$ cat config.mk
export PLATFORM = asap7
export DESIGN_NAME = vmem_arbiter
export DESIGN_NICKNAME = d
export VERILOG_FILES = /design/src/rtl/vmem_pkg.sv /design/src/rtl/vmem_wr_fifo.sv /design/src/rtl/vmem_arbiter.sv
export SDC_FILE = /design/constraint.sdc
export NUM_CORES = 1
export LEC_CHECK = 0
export ABC_AREA = 1
export BUFFER_PORTS_ARGS = -buffer_cell BUFx2_ASAP7_75t_R
export CAP_MARGIN = 5
export CORE_MARGIN = 1
export CORE_UTILIZATION = 55
export CORNER = TC
export CTS_CLUSTER_DIAMETER = 15
export DETAILED_ROUTE_END_ITERATION = 12
export HOLD_SLACK_MARGIN = 5.0
export PLACE_DENSITY = 0.87
export SLEW_MARGIN = 10
export SYNTH_ARGS = -nofsm -noshare
export SYNTH_HDL_FRONTEND = slang
export SYNTH_HIERARCHICAL = 1
export SYNTH_MINIMUM_KEEP_SIZE = 0
export SYNTH_SLANG_ARGS = --single-unit
$ cat constraint.sdc
# times in ps, capacitances in fF
create_clock -name clock -period 720 [get_ports clock]
set_input_delay 0 -clock clock [delete_from_list [all_inputs] [get_ports clock]]
set_output_delay 0 -clock clock [all_outputs]
set_load 0.5 [all_outputs]
$ cat src/rtl/vmem_pkg.sv
// Shared defaults, address packing and clear-FSM states for the
// video frame buffer arbiter.
package vmem_pkg;

  localparam int DEF_H_BITS = 10;
  localparam int DEF_V_BITS = 9;
  localparam int DEF_DATA_W = 24;

  typedef enum logic [1:0] {
    ST_IDLE  = 2'd0,
    ST_DRAIN = 2'd1,
    ST_FILL  = 2'd2
  } clr_state_t;

  // Frame buffer address is {h, v}, h in the MSBs.
  function automatic logic [31:0] pack_addr(
    input logic [31:0] h,
    input logic [31:0] v,
    input int unsigned v_bits
  );
    return (h << v_bits) | v;
  endfunction

endpackage

$ cat src/rtl/vmem_wr_fifo.sv
// Small synchronous write FIFO for queued pixel writes,
// pointers with wrap bit and asynchronous reset.
module vmem_wr_fifo #(
  parameter int WIDTH = 8,
  parameter int DEPTH = 4
) (
  input  logic             clock,
  input  logic             reset,
  input  logic             push,
  input  logic             pop,
  input  logic [WIDTH-1:0] din,
  output logic [WIDTH-1:0] head,
  output logic             full,
  output logic             empty
);

  localparam int PW = $clog2(DEPTH);

  logic [PW:0]      wr_ptr;
  logic [PW:0]      rd_ptr;
  logic [WIDTH-1:0] store [DEPTH];
  logic             do_push;
  logic             do_pop;

  assign do_push = push && !full;
  assign do_pop  = pop && !empty;

  always_ff @(posedge clock or posedge reset) begin
    if (reset) begin
      wr_ptr <= '0;
      rd_ptr <= '0;
    end else begin
      if (do_push) wr_ptr <= wr_ptr + 1'b1;
      if (do_pop)  rd_ptr <= rd_ptr + 1'b1;
    end
  end

  always_ff @(posedge clock) begin
    if (do_push) store[wr_ptr[PW-1:0]] <= din;
  end

  assign head  = store[rd_ptr[PW-1:0]];
  assign empty = (wr_ptr == rd_ptr);
  assign full  = (wr_ptr[PW] != rd_ptr[PW]) &&
                 (wr_ptr[PW-1:0] == rd_ptr[PW-1:0]);

endmodule

$ cat src/rtl/vmem_arbiter.sv
// Single-port frame buffer arbiter: scan-out reads first, then
// clear-engine fill, then queued pixel writes on idle cycles.
module vmem_arbiter
  import vmem_pkg::*;
#(
  parameter int H_BITS     = DEF_H_BITS,
  parameter int V_BITS     = DEF_V_BITS,
  parameter int DATA_W     = DEF_DATA_W,
  parameter int FIFO_DEPTH = 4
) (
  input  logic                     clock,
  input  logic                     reset,
  input  logic                     scan_req,
  input  logic [H_BITS-1:0]        scan_h,
  input  logic [V_BITS-1:0]        scan_v,
  output logic                     scan_valid,
  output logic [DATA_W-1:0]        scan_data,
  input  logic                     wr_valid,
  output logic                     wr_ready,
  input  logic [H_BITS-1:0]        wr_h,
  input  logic [V_BITS-1:0]        wr_v,
  input  logic [DATA_W-1:0]        wr_data,
  input  logic                     clr_start,
  input  logic [DATA_W-1:0]        clr_color,
  output logic                     clr_busy,
  output logic                     clr_done,
  output logic                     mem_en,
  output logic                     mem_we,
  output logic [H_BITS+V_BITS-1:0] mem_addr,
  output logic [DATA_W-1:0]        mem_wdata,
  input  logic [DATA_W-1:0]        mem_rdata
);

  localparam int ADDR_W = H_BITS + V_BITS;
  localparam int ENT_W  = ADDR_W + DATA_W;
  localparam logic [ADDR_W-1:0] LAST = '1;

  clr_state_t        state;
  logic [ADDR_W-1:0] clr_cnt;
  logic [DATA_W-1:0] clr_col;
  logic [ADDR_W-1:0] scan_addr;
  logic [ADDR_W-1:0] wr_addr;
  logic [ENT_W-1:0]  fifo_head;
  logic              fifo_full;
  logic              fifo_empty;
  logic              fifo_push;
  logic              grant_fill;
  logic              grant_fifo;
  logic              scan_d1;

  assign scan_addr = ADDR_W'(pack_addr(32'(scan_h), 32'(scan_v), V_BITS));
  assign wr_addr   = ADDR_W'(pack_addr(32'(wr_h), 32'(wr_v), V_BITS));

  assign wr_ready   = !reset && !fifo_full && (state == ST_IDLE);
  assign fifo_push  = wr_valid && wr_ready;
  assign grant_fill = !scan_req && (state == ST_FILL);
  assign grant_fifo = !scan_req && (state != ST_FILL) && !fifo_empty;
  assign clr_busy   = (state != ST_IDLE);

  vmem_wr_fifo #(
    .WIDTH (ENT_W),
    .DEPTH (FIFO_DEPTH)
  ) u_fifo (
    .clock (clock),
    .reset (reset),
    .push  (fifo_push),
    .pop   (grant_fifo),
    .din   ({wr_addr, wr_data}),
    .head  (fifo_head),
    .full  (fifo_full),
    .empty (fifo_empty)
  );

  // Outputs are forced idle while reset is held, even if scan asks.
  always_comb begin
    mem_en    = 1'b0;
    mem_we    = 1'b0;
    mem_addr  = '0;
    mem_wdata = '0;
    if (!reset) begin
      unique case (1'b1)
        scan_req: begin
          mem_en   = 1'b1;
          mem_addr = scan_addr;
        end
        grant_fill: begin
          mem_en    = 1'b1;
          mem_we    = 1'b1;
          mem_addr  = clr_cnt;
          mem_wdata = clr_col;
        end
        grant_fifo: begin
          mem_en    = 1'b1;
          mem_we    = 1'b1;
          mem_addr  = fifo_head[ENT_W-1:DATA_W];
          mem_wdata = fifo_head[DATA_W-1:0];
        end
        default: ;
      endcase
    end
  end

  always_ff @(posedge clock or posedge reset) begin
    if (reset) begin
      state    <= ST_IDLE;
      clr_cnt  <= '0;
      clr_col  <= '0;
      clr_done <= 1'b0;
    end else begin
      clr_done <= 1'b0;
      case (state)
        ST_IDLE: begin
          if (clr_start) begin
            state   <= ST_DRAIN;
            clr_col <= clr_color;
          end
        end
        ST_DRAIN: begin
          if (fifo_empty) state <= ST_FILL;
        end
        ST_FILL: begin
          if (grant_fill) begin
            clr_cnt <= clr_cnt + 1'b1;
            if (clr_cnt == LAST) begin
              state    <= ST_IDLE;
              clr_done <= 1'b1;
            end
          end
        end
        default: state <= ST_IDLE;
      endcase
    end
  end

  // Request stage, then memory read stage, then data register.
  always_ff @(posedge clock or posedge reset) begin
    if (reset) begin
      scan_d1    <= 1'b0;
      scan_valid <= 1'b0;
      scan_data  <= '0;
    end else begin
      scan_d1    <= scan_req;
      scan_valid <= scan_d1;
      if (scan_d1) scan_data <= mem_rdata;
    end
  end

endmodule

Yosys cells after proc, flatten, opt, wreduce, memory -nomap -nowiden
Memory sizes are Yosys's and may differ from the RTL's.
Index checks and enable logic that the tools add are counted.
{"block": "totals", "reg_bits": 78, "ramBits": 172, "input_bits": 115, "output_inout_bits": 73, "wordCells": 64, "n_memories": 1}
{"block": "classes", "add_sub_neg": 3, "n_eq_ne": 11, "muxes": 18, "bitwise": 2, "n_reduce_logical": 20}
{"name": "u_fifo.store", "depth": 4, "word_bits": 43, "read_ports": 1, "rd_ports_with_merged_regs": 0, "write_ports": 1, "line": "vmem_wr_fifo.sv:21", "source": "logic [WIDTH-1:0] store [DEPTH];"}
{"op": "19-bit case mux with 3 select lines", "count": 1}
{"op": "24-bit case mux with 2 select lines", "count": 1}
{"op": "19-bit by 9-bit OR with 19-bit output", "count": 2}
{"op": "24-bit two-way mux", "count": 1}
{"op": "19-bit by 1-bit adder with 19-bit output, second input constant", "count": 1}
{"op": "19-bit equality test, second input constant", "count": 1}
{"op": "19-bit two-way mux", "count": 1}
{"op": "1-bit logical AND", "count": 9}
{"op": "1-bit two-way mux", "count": 9}
{"op": "2-bit two-way mux", "count": 4}
{"op": "3-bit by 1-bit adder with 3-bit output, second input constant", "count": 2}
{"op": "2-bit inequality test, second input constant", "count": 3}
{"op": "2-bit case mux with 3 select lines", "count": 1}
{"op": "1-bit zero test", "count": 4}
{"op": "2-bit by 1-bit inequality test with 1-bit output, second input constant", "count": 2}
{"op": "2-bit AND reduction", "count": 2}
{"op": "4-bit AND reduction", "count": 1}
{"op": "3-bit equality test", "count": 1}
{"op": "3-bit OR reduction", "count": 1}
{"op": "2-bit by 1-bit equality test with 1-bit output, second input constant", "count": 1}
{"op": "2-bit equality test", "count": 1}
{"op": "2-bit equality test, second input constant", "count": 1}
{"op": "2-bit zero test", "count": 1}
{"op": "2-bit nonzero test", "count": 1}
{"op": "2 further kinds", "count": 2}

Longest topological paths before layout
Gate-level depths: netlist of run 1.
{"block": "logic_depth", "depth_word": 9, "ltp_mapped": 14, "depth_no_buf": 10}

Hierarchy
The synthesis of run 1 kept the hierarchy.
{"mod": "vmem_wr_fifo", "instances": 1, "cells_each": 1270, "area_each_um2": 183.810, "seq_area_each_um2": 52.430}
{"mod": "vmem_arbiter", "instances": 1, "cells_each": 459, "area_each_um2": 61.236, "seq_area_each_um2": 27.294}

Worst setup path before layout of run 1
OpenSTA, ideal clock, no wires.
{"block": "synth_timing", "path_kind": "reg2reg", "startpoint": "register u_fifo.rd_ptr[1]", "endpoint": "memory u_fifo/store[3][12] (netlist bit)", "setup_time_ps": 20.5, "arrival_ps": 335.7, "t_required_ps": 699.5, "path_slack_ps": 363.8, "path_stages_with_launch": 15, "n_path_buf": 4, "path_cell_list": "DFFASRHQNx1 > BUFx6f > XNOR2x1 > NAND2x1 > NOR2x1 > INVx1 > AND3x1 > AND2x2 > INVx1 > AOI21x1 > BUFx6f > BUFx12f > BUFx12f > NAND3x2 > NAND2x2"}
{"block": "synth_between", "elab_chain_cells": 9}
{"item": "from (decl)", "line": "vmem_wr_fifo.sv:20", "source": "logic [PW:0] rd_ptr;"}
{"item": "from (signal assigned)", "line": "vmem_wr_fifo.sv:34", "source": "if (do_pop) rd_ptr <= rd_ptr + 1'b1;"}
{"item": "2-bit equality test", "line": "vmem_wr_fifo.sv:45", "source": "(wr_ptr[PW-1:0] == rd_ptr[PW-1:0]);"}
{"item": "1-bit logical AND", "line": "vmem_wr_fifo.sv:44", "source": "assign full = (wr_ptr[PW] != rd_ptr[PW]) &&"}
{"item": "via fifo_full", "line": "vmem_arbiter.sv:44", "source": "logic fifo_full;"}
{"item": "1-bit zero test", "line": "vmem_arbiter.sv:54", "source": "assign wr_ready = !reset && !fifo_full && (state == ST_IDLE);"}
{"item": "1-bit logical AND (2 in a row)", "line": "vmem_arbiter.sv:54"}
{"item": "via wr_ready", "line": "vmem_arbiter.sv:19", "source": "output logic wr_ready,"}
{"item": "1-bit logical AND", "line": "vmem_arbiter.sv:55", "source": "assign fifo_push = wr_valid && wr_ready;"}
{"item": "via fifo_push", "line": "vmem_arbiter.sv:46", "source": "logic fifo_push;"}
{"item": "1-bit logical AND", "line": "vmem_wr_fifo.sv:25", "source": "assign do_push = push && !full;"}
{"item": "1-bit two-way mux", "line": "vmem_wr_fifo.sv:39", "source": "if (do_push) store[wr_ptr[PW-1:0]] <= din;"}
{"item": "1-bit two-way mux (not written as such)", "line": "vmem_wr_fifo.sv:39"}
{"item": "to (decl)", "line": "vmem_wr_fifo.sv:21"}
The timed path passes the listed nets, and every way through them passes these cells.

Worst setup path in the final report of run 1
{"block": "layout_timing", "startpoint": "register u_fifo.wr_ptr[1]", "endpoint": "memory u_fifo/store[3][13] (netlist bit)"}
{"block": "layout_between", "elab_chain_cells": 9}
{"item": "from (decl)", "line": "vmem_wr_fifo.sv:19", "source": "logic [PW:0] wr_ptr;"}
{"item": "from (signal assigned)", "line": "vmem_wr_fifo.sv:33", "source": "if (do_push) wr_ptr <= wr_ptr + 1'b1;"}
{"item": "2-bit equality test", "line": "vmem_wr_fifo.sv:45"}
{"item": "1-bit logical AND", "line": "vmem_wr_fifo.sv:44"}
{"item": "via fifo_full", "line": "vmem_arbiter.sv:44"}
{"item": "1-bit zero test", "line": "vmem_arbiter.sv:54"}
{"item": "1-bit logical AND (2 in a row)", "line": "vmem_arbiter.sv:54"}
{"item": "1-bit logical AND", "line": "vmem_arbiter.sv:55"}
{"item": "via fifo_push", "line": "vmem_arbiter.sv:46"}
{"item": "1-bit logical AND", "line": "vmem_wr_fifo.sv:25"}
{"item": "1-bit two-way mux", "line": "vmem_wr_fifo.sv:39"}
{"item": "1-bit two-way mux (not written as such)", "line": "vmem_wr_fifo.sv:39"}
The timed path passes the listed nets, and every way through them passes these cells.

==> flow_summary_export.csv, run 1 <==
group,metric,value,unit
outcome,run_status,"completed",
worst_setup_path,r2r_start,"u_fifo/wr_ptr[1]$_DFFE_PP0P_",
sta,max-slew-margin-rel,15.5,%
logic_synthesis,synthesis.area,245,um2
routing,finalWirelength,5.99,mm
worst_hold_path,min_path_type,"in -> reg",
logic_synthesis,synth.avg_cell_area,0.142,um2
flow_run,timing.max_cap.violations,0,
place,placedInstanceArea,252,um2
floorplan,fp-row-count,77,
sta,rsz0062_at_grt,"false",
cells_and_area,stdcell_area,302,um2
pwr,powerDensity,2920,nW/um2
cells_and_area,fillCellCount,1621,
clocking,tritoncts.num_buffers,29,
worst_setup_path,worstSetupStartpointType,"register",
cells_and_area,num_antenna_cells,0,
cells_and_area,post_route_utilization,68.9,%
worst_setup_path,cp.arrival,651,ps
sta,finalWorstPathRequiredPeriod,556,ps
clocking,tritoncts,"done",
logic_synthesis,synthCells,1729,
logic_synthesis,yosys-top-cells-area,"DFFHQNx1_ASAP7_75t_R (20%), NAND3x2_ASAP7_75t_R (15%), DFFASRHQNx1_ASAP7_75t_R (12%)",
routing,detail_route.vias_per_cell,6.94,
sta,number_of_failing_setup_endpoints_in_the_final_timing_report,0,
global_routing,groute.layer.m3.usage,26.3,%
place,gpl.final_weighted_congestion,0.569,
routing,drc,0,
logic_synthesis,ys_ff_latch,250,
sta,fin_worst_skew,7.39,ps
worst_setup_path,crit_path_end_kind,"register",
sta,fin_crit_sh,77.3,%
floorplan,core_area,438,um2
global_routing,gr-max-usage-layer,"M2",
pwr,total_power,0.883,mW
global_routing,use_m2,28.3,%
routing,via_count,18200,
clocking,cts_root_buf,"BUFx4_ASAP7_75t_R",
floorplan,floorplan.io_pins,188,
worst_setup_path,critical_path.reg2reg.endpoint,"u_fifo/store[3][13]$_DFFE_PP_",
pwr,peakVddDrop,1.83,mV
worst_setup_path,timing.critical_path.to,"u_fifo/store[3][13]$_DFFE_PP_",
clocking,clock_sinks,250,
sta,setup_total_negative_slack,0,ps
cells_and_area,drive_above_1_share,46.9,%
floorplan,die_height,23.1,um
global_routing,grt_first_pass_wirelength,8.60,mm
worst_setup_path,path_class,"reg -> reg",
worst_setup_path,timing.reg2reg.worst_path_depth,13,
routing,drt_first_iter_violations,435,
place,dp.final_hpwl,3.17,mm
routing,first_pass_iters,4,
cells_and_area,num-nets-final,2561,
clocking,worstSkewPairLatency,103,ps
logic_synthesis,synth_sequential_area_ratio,32.5,%
routing,ant_nets,0,
worst_setup_path,cp_cell_sequence,"XNOR2x1 > NAND2x1 > NOR2x1 > INVx1 > AND3x1 > AND2x2 > OAI21x1 > BUFx10 > BUFx24 > BUFx24 > OAI21x1 > NAND2x2 > BUFx2",
global_routing,gr-usage-all-layers,12.2,%
routing,routed_wire_length_per_instance,2.29,um
logic_synthesis,yosysWarnings,33,
global_routing,grt.m4_usage,2.11,%
worst_setup_path,rrSetupSlack,164,ps
worst_setup_path,cp-startpoint,"u_fifo/wr_ptr[1]$_DFFE_PP0P_",
pwr,power_leakage,269,nW
clocking,cts.path.max_buffers,3,
logic_synthesis,synthDistinctLibCells,37,
floorplan,floorplan.die.width,23.1,um
floorplan,floorplan.initialDensity,56.0,%
sta,tightest_slew,270,ps
logic_synthesis,yosysTopAreaCellShare,20.5,%
global_routing,grt-ovfl-total,0,
worst_setup_path,critical_path_peak_fanout,71,
global_routing,via_count_of_the_first_global_routing_pass,16500,
worst_setup_path,worst_path_max_delay_cell,"DFFASRHQNx1_ASAP7_75t_R",
sta,final-hold-violation-count,0,
cells_and_area,syn_to_final_growth,23.2,%
clocking,cts_resized,0,
sta,maxSlewViolCount,0,
sta,clock.fmax,1800,MHz
place,port_buffers,187,
floorplan,dieArea,534,um2
clocking,cts_htree_levels,1,
worst_setup_path,crit_path_max_incr_delay,98,ps
worst_setup_path,required_time_at_the_worst_slack_endpoint,815,ps
global_routing,pin_count_of_the_biggest_net_entering_global_routing,174,
logic_synthesis,synthDominantAreaCellType,"DFFHQNx1_ASAP7_75t_R",
clocking,clk_pin_slew,17,ps
==> state kept, by name, indices dropped and copies added, names as in the netlist <==
signal / cells
u_fifo/store: 172
clr_col: 24
scan_data: 24
clr_cnt: 19
u_fifo/rd_ptr: 3
u_fifo/wr_ptr: 3
state: 2
clr_done: 1
scan_d1: 1
scan_valid: 1
==> routing by layer <==
metal  wire [um]  vias to the layer above  part of all wire (%)
M5           170                        0                   2.8
M3          3160                     1477                    53
M1             -                     6743                     -
M2          1920                     9813                    32
M4           736                      162                    12
M7             0                        -                     0
M6             0                        0                     0
==> worst min path at each step <==
stage | start | end | slack, ps | cells past startpoint
global route | wr_h[1] | u_fifo/store[3][34]$_DFFE_PP_ | 5 | 7
floorplan | scan_req | scan_d1$_DFF_PP0_ | -10 | 0
CTS | wr_data[14] | u_fifo/store[3][14]$_DFFE_PP_ | -58 | 3
detailed placement | reset | u_fifo/rd_ptr[0]$_DFFE_PP0P_ | 20 | 2
global placement | reset | u_fifo/rd_ptr[0]$_DFFE_PP0P_ | 20 | 2
finish | clr_start | state[0]$_DFFE_PP0P_ | 7 | 5
==> placed cells by master (no fill, tap or decap), types with 6 or more instances in the layout <==
cell type	synthesis	routed
NAND2x1_ASAP7_75t_R	124	124
INVx1_ASAP7_75t_R	256	253
NOR2x1_ASAP7_75t_R	71	71
DFFASRHQNx1_ASAP7_75t_R	78	78
DFFHQNx1_ASAP7_75t_R	172	172
AOI21x1_ASAP7_75t_R	6	6
BUFx2_ASAP7_75t_R	109	768
TIEHIx1_ASAP7_75t_R	2	78
AND2x2_ASAP7_75t_R	42	42
BUFx4f_ASAP7_75t_R	1	8
OAI21x1_ASAP7_75t_R	179	179
XOR2x2_ASAP7_75t_R	14	14
BUFx3_ASAP7_75t_R	28	13
AND2x4_ASAP7_75t_R	9	9
AO22x1_ASAP7_75t_R	14	14
BUFx8_ASAP7_75t_R	0	26
BUFx6f_ASAP7_75t_R	8	8
INVx2_ASAP7_75t_R	5	9
NAND2x2_ASAP7_75t_R	104	104
NAND3x1_ASAP7_75t_R	44	44
OA21x2_ASAP7_75t_R	7	7
AO21x1_ASAP7_75t_R	239	239
AND3x1_ASAP7_75t_R	13	13
AO32x1_ASAP7_75t_R	27	27
NAND3x2_ASAP7_75t_R	130	130
==> critical path: cells and delay by family, from the launching register on <==
kind	cells	cell delay, ps
xor+xnor	1	38
flops	1	98
compound gates	2	57
buf+inv	5	155
simple gates	5	109
==> per-stage QoR <==
step	std cells	hold WS, ps	setup slack (ps)
floorplan	1805	-10.4	364
CTS	2459	-57.7	184
detailed placement	1996	20.4	227
global placement	1996	19.6	232
global route	2621	5.06	157
finish	2621	7.07	164
==> logic make-up after synthesis <==
family,share of synthesized area (%)
other cells,0.0357
compound gates,19.7
simple gates,34.5
flops,32.5
xor+xnor,1.47
buf+inv,11.8
==> power by group <==
part | switching (mW) | internal, mW | total, mW | leakage (nW)
sequential | 0.0105 | 0.399 | 0.409 | 51.6
clock | 0.150 | 0.180 | 0.331 | 9.31
combinational | 0.0669 | 0.0756 | 0.143 | 208
total | 0.228 | 0.655 | 0.883 | 269
==> synth_stat cells <==
cell and n:
INVx1_ASAP7_75t_R 256, AO21x1_ASAP7_75t_R 239, OAI21x1_ASAP7_75t_R 179, DFFHQNx1_ASAP7_75t_R 172, NAND3x2_ASAP7_75t_R 130, NAND2x1_ASAP7_75t_R 124, BUFx2_ASAP7_75t_R 109, NAND2x2_ASAP7_75t_R 104
DFFASRHQNx1_ASAP7_75t_R 78, NOR2x1_ASAP7_75t_R 71, NAND3x1_ASAP7_75t_R 44, AND2x2_ASAP7_75t_R 42, BUFx3_ASAP7_75t_R 28, AO32x1_ASAP7_75t_R 27, BUFx12f_ASAP7_75t_R 16, AO22x1_ASAP7_75t_R 14
XOR2x2_ASAP7_75t_R 14, AND3x1_ASAP7_75t_R 13, BUFx5_ASAP7_75t_R 10, AND2x4_ASAP7_75t_R 9, BUFx6f_ASAP7_75t_R 8, OA21x2_ASAP7_75t_R 7, AOI21x1_ASAP7_75t_R 6, INVx2_ASAP7_75t_R 5
NOR2x2_ASAP7_75t_R 4, XNOR2x1_ASAP7_75t_R 3, XNOR2x2_ASAP7_75t_R 3, AND4x1_ASAP7_75t_R 2, NOR3x1_ASAP7_75t_R 2, TIEHIx1_ASAP7_75t_R 2, XOR2x1_ASAP7_75t_R 2, AO221x1_ASAP7_75t_R 1
BUFx4_ASAP7_75t_R 1, BUFx4f_ASAP7_75t_R 1, INVx3_ASAP7_75t_R 1, INVx4_ASAP7_75t_R 1, OR3x1_ASAP7_75t_R 1
==> layout make-up <==
type | instances | area [um2] | area share (%)
clock inverters | 2 | 0.0875 | 0.0290
clock buffers | 50 | 7.13 | 2.36
inverters | 263 | 11.7 | 3.89
repair buffers | 783 | 58.8 | 19.5
well taps | 154 | 4.49 | 1.49
tie cells | 78 | 3.41 | 1.13
flip-flops and latches | 250 | 79.7 | 26.4
multi-input cells | 1041 | 136 | 45.2
==> repair_timing <==
| item | CTS | global route |
|---|---|---|
| setup buffers | 0 | 0 |
| setup endpoints to repair | 0 | 0 |
| endpoints found under the hold margin | 271 | 64 |
| hold buffers | 411 | 160 |
(Power assumes the default switching activity.)
==> inputs of run 2 (changes only) <==
--- a/config.mk
+++ b/config.mk
@@ -14,7 +14,7 @@
 export CTS_CLUSTER_DIAMETER = 15
 export DETAILED_ROUTE_END_ITERATION = 12
 export HOLD_SLACK_MARGIN = 5.0
-export PLACE_DENSITY = 0.87
+export PLACE_DENSITY = 0.9
 export SLEW_MARGIN = 10
 export SYNTH_ARGS = -nofsm -noshare
 export SYNTH_HDL_FRONTEND = slang
==> constraint.sdc (replaced) <==
# times in ps, capacitances in fF
create_clock -name clock -period 505 [get_ports clock]
set_input_delay 0 -clock clock [delete_from_list [all_inputs] [get_ports clock]]
set_output_delay 0 -clock clock [all_outputs]
set_load 0.5 [all_outputs]
==> flow_summary_export.csv, run 2 (synthesis gave the netlist of run 1 again) <==
group,metric,value,unit
worst_setup_path,worst_path_max_delay_cell,"DFFASRHQNx1_ASAP7_75t_R",
sta,finalWorstPathRequiredPeriod,504,ps
cells_and_area,num-nets-final,2581,
worst_hold_path,hold-path-endpoint,"u_fifo/store[0][1]$_DFFE_PP_",
routing,detailroute.wirelength.m3,3.55,mm
floorplan,dieArea,534,um2
clocking,cts.path.max_buffers,3,
routing,drc,0,
global_routing,groute.layer.m3.usage,28.0,%
global_routing,grt-ovfl-total,0,
clocking,cts_root_buf,"BUFx4_ASAP7_75t_R",
pwr,power_leakage,275,nW
routing,first_pass_iters,5,
worst_setup_path,required_time_at_the_worst_slack_endpoint,505,ps
floorplan,floorplan.initialDensity,56.0,%
routing,m4RoutedLength,869,um
routing,routed_wire_length_per_instance,2.51,um
global_routing,gr-max-usage-layer,"M2",
worst_hold_path,min_path_cells,7,
cells_and_area,stdcell_area,304,um2
clocking,worstSkewPairLatency,103,ps
floorplan,die_height,23.1,um
global_routing,pin_count_of_the_biggest_net_entering_global_routing,117,
worst_setup_path,crit_path_frequent_cell,"AO21x1_ASAP7_75t_R",
global_routing,gr-usage-all-layers,12.9,%
routing,m2_routed_wirelength_after_detailed_routing,1.95,mm
floorplan,core_area,438,um2
clocking,clk_pin_slew,16,ps
sta,max-slew-margin-rel,-6.26,%
sta,setup_total_negative_slack,0,ps
cells_and_area,most-common-layout-cells,"BUFx2_ASAP7_75t_R (780), INVx1_ASAP7_75t_R (253), AO21x1_ASAP7_75t_R (239)",
routing,detail_route.vias_per_cell,7.23,
pwr,peakVddDrop,2.67,mV
routing,finalWirelength,6.63,mm
worst_setup_path,crit_path_max_incr_delay,71,ps
global_routing,use_m2,29.3,%
worst_setup_path,worstSetupStartpointType,"register",
pwr,powerDensity,4170,nW/um2
worst_setup_path,path_class,"reg -> out",
flow_run,timing.max_cap.violations,0,
worst_setup_path,critical_path_peak_fanout,89,
sta,fin_crit_sh,99.9,%
sta,clock.fmax,1980,MHz
worst_setup_path,critical_path.reg2reg.endpoint,"u_fifo/store[1][39]$_DFFE_PP_",
cells_and_area,post_route_utilization,69.5,%
place,placedInstanceArea,254,um2
worst_setup_path,rrSetupSlack,23,ps
cells_and_area,drive_above_1_share,47.4,%
cells_and_area,mostFrequentLayoutCell,"BUFx2_ASAP7_75t_R",
clocking,clock_sinks,250,
sta,number_of_failing_setup_endpoints_in_the_final_timing_report,0,
worst_setup_path,cp_cell_sequence,"BUFx10 > INVx2 > BUFx4 > AO21x1 > AO21x1 > NAND2x1 > AO32x1 > OA21x2 > BUFx2",
place,port_buffers,187,
cells_and_area,num_antenna_cells,0,
global_routing,grt.m4_usage,2.55,%
worst_setup_path,crit_path_end_kind,"output pin",
floorplan,floorplan.io_pins,188,
cells_and_area,syn_to_final_growth,24.2,%
sta,tightest_slew,340,ps
sta,maxSlewViolCount,30,
clocking,cts_htree_levels,1,
worst_hold_path,min_path_type,"in -> reg",
place,dp.final_hpwl,3.19,mm
global_routing,via_count_of_the_first_global_routing_pass,16900,
sta,final-hold-violation-count,0,
floorplan,floorplan.die.width,23.1,um
floorplan,fp-row-count,77,
cells_and_area,largest_register_ffs,172,
sta,fin_worst_skew,7.91,ps
worst_setup_path,cp.arrival,504,ps
routing,drt_first_iter_violations,406,
routing,ant_nets,0,
worst_setup_path,family_of_cells_with_the_greatest_summed_delay_on_the_critical_path,"buffers and inverters",
cells_and_area,fillCellCount,1514,
place,gpl.final_weighted_congestion,0.569,
worst_setup_path,r2r_start,"u_fifo/rd_ptr[2]$_DFFE_PP0P_",
clocking,tritoncts.num_buffers,29,
worst_hold_path,hold_start,"wr_data[1]",
worst_setup_path,path_buf_inv,4,
outcome,run_status,"finished, violations left",
worst_setup_path,timing.reg2reg.worst_path_depth,14,
clocking,tritoncts,"done",
global_routing,grt_first_pass_wirelength,9.05,mm
outcome,violations,"slew limit",
routing,via_count,19100,
-- run 2: cell types whose count changed in the layout (fill, tap and decap cells not counted), sizes merged --
| cell | delta |
|---|---|
| INV | +1 |
| BUF | +19 |
-- run 2: how the worst max path moves through the flow --
stage	from	to	slack, ps	depth (start not counted)
finish	u_fifo/rd_ptr[0]$_DFFE_PP0P_	mem_addr[14]	0.6	9
global route	u_fifo/rd_ptr[2]$_DFFE_PP0P_	u_fifo/store[1][33]$_DFFE_PP_	-8	14
CTS	u_fifo/rd_ptr[1]$_DFFE_PP0P_	mem_addr[17]	10	9
detailed placement	u_fifo/wr_ptr[0]$_DFFE_PP0P_	u_fifo/store[3][1]$_DFFE_PP_	79	12
global placement	u_fifo/wr_ptr[0]$_DFFE_PP0P_	u_fifo/store[3][2]$_DFFE_PP_	89	12
floorplan	u_fifo/rd_ptr[1]$_DFFE_PP0P_	u_fifo/store[3][12]$_DFFE_PP_	149	14
-- run 2: through the flow --
stage	worst slack (ps)	power [mW]	hold WS (ps)	cells
floorplan	149	0.700	-10.4	1805
global placement	89.2	0.730	20.7	2004
detailed placement	79.5	0.733	21.6	2004
CTS	10.1	1.23	-39.1	2468
global route	-7.74	1.29	5.25	2641
finish	0.624	1.27	8.74	2641
-- run 2: final cells by class --
| class | count | area, um2 | area share, % |
|---|---|---|---|
| inverters | 263 | 11.7 | 3.86 |
| clock inverters | 3 | 0.160 | 0.0527 |
| well taps | 154 | 4.49 | 1.48 |
| clock buffers | 49 | 7.19 | 2.36 |
| tie cells | 78 | 3.41 | 1.12 |
| repair buffers | 803 | 61.2 | 20.1 |
| flip-flops and latches | 250 | 79.7 | 26.2 |
| multi-input cells | 1041 | 136 | 44.8 |
-- run 2: routing by layer --
layer,vias to the layer above,part of all wire (%)
M3,1824,54
M6,0,0
M2,10300,29
M5,0,3.9
M4,242,13
M1,6781,-
M7,-,0
-- run 2: worst register-to-register path: stages, from the launching register on --
cell and delay, ps:
DFFASRHQNx1_ASAP7_75t_R 75, XOR2x2_ASAP7_75t_R 43, INVx1_ASAP7_75t_R 25, NOR2x1_ASAP7_75t_R 20
INVx1_ASAP7_75t_R 12, AND3x1_ASAP7_75t_R 29, AND2x2_ASAP7_75t_R 27, INVx1_ASAP7_75t_R 13
AOI21x1_ASAP7_75t_R 24, BUFx24_ASAP7_75t_R 39, BUFx24_ASAP7_75t_R 62, NAND3x2_ASAP7_75t_R 43
BUFx2_ASAP7_75t_R 26, NAND2x1_ASAP7_75t_R 11, BUFx2_ASAP7_75t_R 21
-- run 2: repair_timing --
action / in CTS / in global routing
hold buffers: 412 / 169
gates resized for setup: 0 / 5
endpoints found under the setup margin: 0 / 51
setup buffers: 0 / 2
endpoints found under the hold margin: 305 / 66
-- run 2: power by group --
group / switching [mW] / internal [mW] / total (mW) / leakage, nW
clock: 0.216 / 0.264 / 0.480 / 9.59
sequential: 0.0153 / 0.568 / 0.584 / 51.6
combinational: 0.0964 / 0.108 / 0.205 / 214
==> inputs of run 3 (changes only) <==
--- a/config.mk
+++ b/config.mk
@@ -5,16 +5,15 @@
 export SDC_FILE = /design/constraint.sdc
 export NUM_CORES = 1
 export LEC_CHECK = 0
-export ABC_AREA = 1
 export BUFFER_PORTS_ARGS = -buffer_cell BUFx2_ASAP7_75t_R
 export CAP_MARGIN = 5
 export CORE_MARGIN = 1
-export CORE_UTILIZATION = 55
+export CORE_UTILIZATION = 53
 export CORNER = TC
 export CTS_CLUSTER_DIAMETER = 15
 export DETAILED_ROUTE_END_ITERATION = 12
 export HOLD_SLACK_MARGIN = 5.0
-export PLACE_DENSITY = 0.9
+export PLACE_DENSITY = 0.89
 export SLEW_MARGIN = 10
 export SYNTH_ARGS = -nofsm -noshare
 export SYNTH_HDL_FRONTEND = slang
==> flow_summary_export.csv, run 3 <==
group,metric,value,unit
logic_synthesis,synthesis.area,180,um2
pwr,p_int,2.05,mW
global_routing,via_count_of_the_first_global_routing_pass,14200,
sta,number_of_failing_setup_endpoints_in_the_final_timing_report,1,
logic_synthesis,yosysWarnings,33,
pwr,net_switching,1.10,mW
worst_setup_path,critical_path_peak_fanout,103,
sta,post-route-worst-setup-slack,-0.00488,ps
cells_and_area,num_antenna_cells,0,
floorplan,floorplan.initialDensity,54.2,%
clocking,worstSkewPairLatency,101,ps
routing,ant_nets,0,
clocking,post-cts-setup-buffer-count,0,
sta,fin_worst_skew,7.62,ps
global_routing,grt_first_pass_wirelength,7.08,mm
sta,final-hold-violation-count,0,
logic_synthesis,synth.avg_cell_area,0.128,um2
worst_setup_path,worstSetupStartpointType,"register",
worst_hold_path,min_path_type,"in -> reg",
routing,m2_routed_wirelength_after_detailed_routing,1.58,mm
place,dp.final_hpwl,2.62,mm
worst_setup_path,crit_path_end_kind,"output pin",
worst_setup_path,required_time_at_the_worst_slack_endpoint,505,ps
clocking,cts.path.max_buffers,3,
routing,detailroute.wirelength.m3,2.78,mm
pwr,clkPwrFrac,15.2,%
pwr,power.switching_fraction,34.8,%
sta,setup_total_negative_slack,-0.00488,ps
floorplan,dieArea,417,um2
cells_and_area,mostFrequentLayoutCell,"BUFx2_ASAP7_75t_R",
pwr,power_frac_comb,48.3,%
logic_synthesis,synth_commonest_cells,"INVx1_ASAP7_75t_R (209), AO21x1_ASAP7_75t_R (204), DFFHQNx1_ASAP7_75t_R (172)",
logic_synthesis,yosys-top-cells-area,"DFFHQNx1_ASAP7_75t_R (28%), DFFASRHQNx1_ASAP7_75t_R (16%), AO21x1_ASAP7_75t_R (9.9%)",
pwr,peakVddDrop,5.07,mV
floorplan,fp-row-count,67,
routing,drt_first_iter_violations,562,
logic_synthesis,most_used_standard_cell_by_instance_count_after_synthesis,"INVx1_ASAP7_75t_R",
clocking,cts_htree_levels,1,
logic_synthesis,synth_ff_type,"DFFHQNx1_ASAP7_75t_R",
worst_setup_path,path_class,"reg -> out",
global_routing,grt-ovfl-total,0,
sta,maxSlewViolCount,0,
clocking,clk_pin_slew,17,ps
floorplan,die_height,20.4,um
routing,first_pass_iters,5,
cells_and_area,post_route_utilization,72.6,%
routing,routed_wire_length_per_instance,2.33,um
cells_and_area,largest_register_ffs,172,
logic_synthesis,synthDominantAreaCellType,"DFFHQNx1_ASAP7_75t_R",
worst_setup_path,cp.arrival,505,ps
logic_synthesis,synth_sequential_area_ratio,44.3,%
clocking,clock_sinks,250,
clocking,cts_root_buf,"BUFx4_ASAP7_75t_R",
floorplan,core_area,332,um2
outcome,run_status,"finished, violations left",
flow_run,timing.max_cap.violations,0,
routing,detail_route.vias_per_cell,7.32,
outcome,violations,"setup timing",
cells_and_area,most-common-layout-cells,"BUFx2_ASAP7_75t_R (735), INVx1_ASAP7_75t_R (210), AO21x1_ASAP7_75t_R (204)",
pwr,power_leakage,197,nW
logic_synthesis,synthDistinctLibCells,35,
logic_synthesis,async_flop_share,31.2,%
floorplan,floorplan.io_pins,188,
floorplan,floorplan.die.width,20.4,um
clocking,cts_resized,0,
pwr,powerDensity,13100,nW/um2
cells_and_area,num-nets-final,2268,
cells_and_area,drive_above_1_share,49.3,%
routing,via_count,16900,
pwr,pwr-share-seq,36.5,%
sta,finalWorstPathRequiredPeriod,505,ps
logic_synthesis,ys_ff_latch,250,
sta,fin_crit_sh,100,%
place,gpl.final_weighted_congestion,0.599,
global_routing,gr-usage-all-layers,12.9,%
clocking,tritoncts,"done",
sta,max-slew-margin-rel,29.8,%
routing,m4RoutedLength,805,um
sta,tightest_slew,225,ps
clocking,tritoncts.num_buffers,28,
routing,finalWirelength,5.39,mm
routing,drc,0,
global_routing,pin_count_of_the_biggest_net_entering_global_routing,175,
logic_synthesis,yosysTopAreaCellShare,27.9,%
cells_and_area,syn_to_final_growth,33.9,%
logic_synthesis,synthCells,1410,
place,port_buffers,187,
sta,clock.fmax,1980,MHz
-- run 3: worst max-delay path, cell delays in order, from the launching register on --
cell and delay, ps:
DFFASRHQNx1_ASAP7_75t_R 70, BUFx10_ASAP7_75t_R 41, BUFx24_ASAP7_75t_R 58, OA211x2_ASAP7_75t_R 54
AO21x1_ASAP7_75t_R 28, AO222x2_ASAP7_75t_R 44, AND2x2_ASAP7_75t_R 21, BUFx2_ASAP7_75t_R 20
-- run 3: layout make-up --
type / count / area [um2]
multi-input combinational: 837 / 81.7
timing repair buffer: 746 / 55.4
tie: 78 / 3.41
clock buffer: 50 / 7.36
inverter: 212 / 9.39
fill: 1272 / 91.1
clock inverter: 2 / 0.0875
tap: 134 / 3.91
sequential: 250 / 79.7
-- run 3: repair_timing --
action | CTS | global route
hold endpoints to repair | 302 | 136
endpoints found under the setup margin | 0 | 30
hold buffers | 357 | 181
-- run 3: logic make-up after synthesis --
group | Yosys count | share of synthesized area [%]
flops | 250 | 44.3
simple gates | 404 | 20.2
buf+inv | 322 | 10.3
xor+xnor | 23 | 2.11
other cells | 2 | 0.0486
compound gates | 409 | 23.1
-- run 3: routing by layer --
layer,track usage (%),vias to the layer above,part of all wire [%]
M1,-,6119,-
M2,29.0,8669,29
M3,27.7,1860,51
M4,3.14,231,15
M5,3.16,8,3.9
M6,0,4,0.019
M7,0,-,0.19
-- run 3: power groups by stage --
stage                     logic [mW]  clock network, mW  registers (mW)
after floorplan                 1.14                  0            1.14
after global placement          1.27                  0            1.15
after detailed placement        1.29                  0            1.16
after CTS                       1.42              0.472            1.14
after global routing            1.56              0.493            1.16
final                           1.52              0.478            1.15
-- run 3: per-stage QoR --
step / setup WS [ps] / instances / power [mW] / cell area [um2] / hold slack, ps
2_1_floorplan: 89.2 / 1486 / 2.28 / 183 / -10.4
3_3_place_gp: 51.0 / 1717 / 2.42 / 194 / 16.6
3_5_place_dp: 41.2 / 1717 / 2.44 / 194 / 17.2
4_1_cts: 14.7 / 2126 / 3.03 / 227 / -32.0
5_1_grt: -1.22 / 2309 / 3.21 / 241 / 3.77
6_report: -0.00488 / 2309 / 3.15 / 241 / 7.07
-- run 3: worst paths after layout --
| kind | from | end | depth (start not counted) | slack [ps] |
|---|---|---|---|---|
| min in group asynchronous | reset | u_fifo/rd_ptr[1]$_DFFE_PP0P_ | 9 | 22 |
| max in group asynchronous | reset | clr_col[8]$_DFFE_PP0P_ | 8 | 414 |
| worst min register to register | clr_cnt[11]$_DFFE_PP0P_ | clr_cnt[11]$_DFFE_PP0P_ | 1 | 65 |
| worst max register to register | u_fifo/wr_ptr[2]$_DFFE_PP0P_ | u_fifo/store[0][26]$_DFFE_PP_ | 12 | 28 |
| worst max-delay path | u_fifo/rd_ptr[1]$_DFFE_PP0P_ | mem_addr[9] | 7 | -0.005 |
| worst min-delay path | wr_data[14] | u_fifo/store[1][14]$_DFFE_PP_ | 7 | 7 |
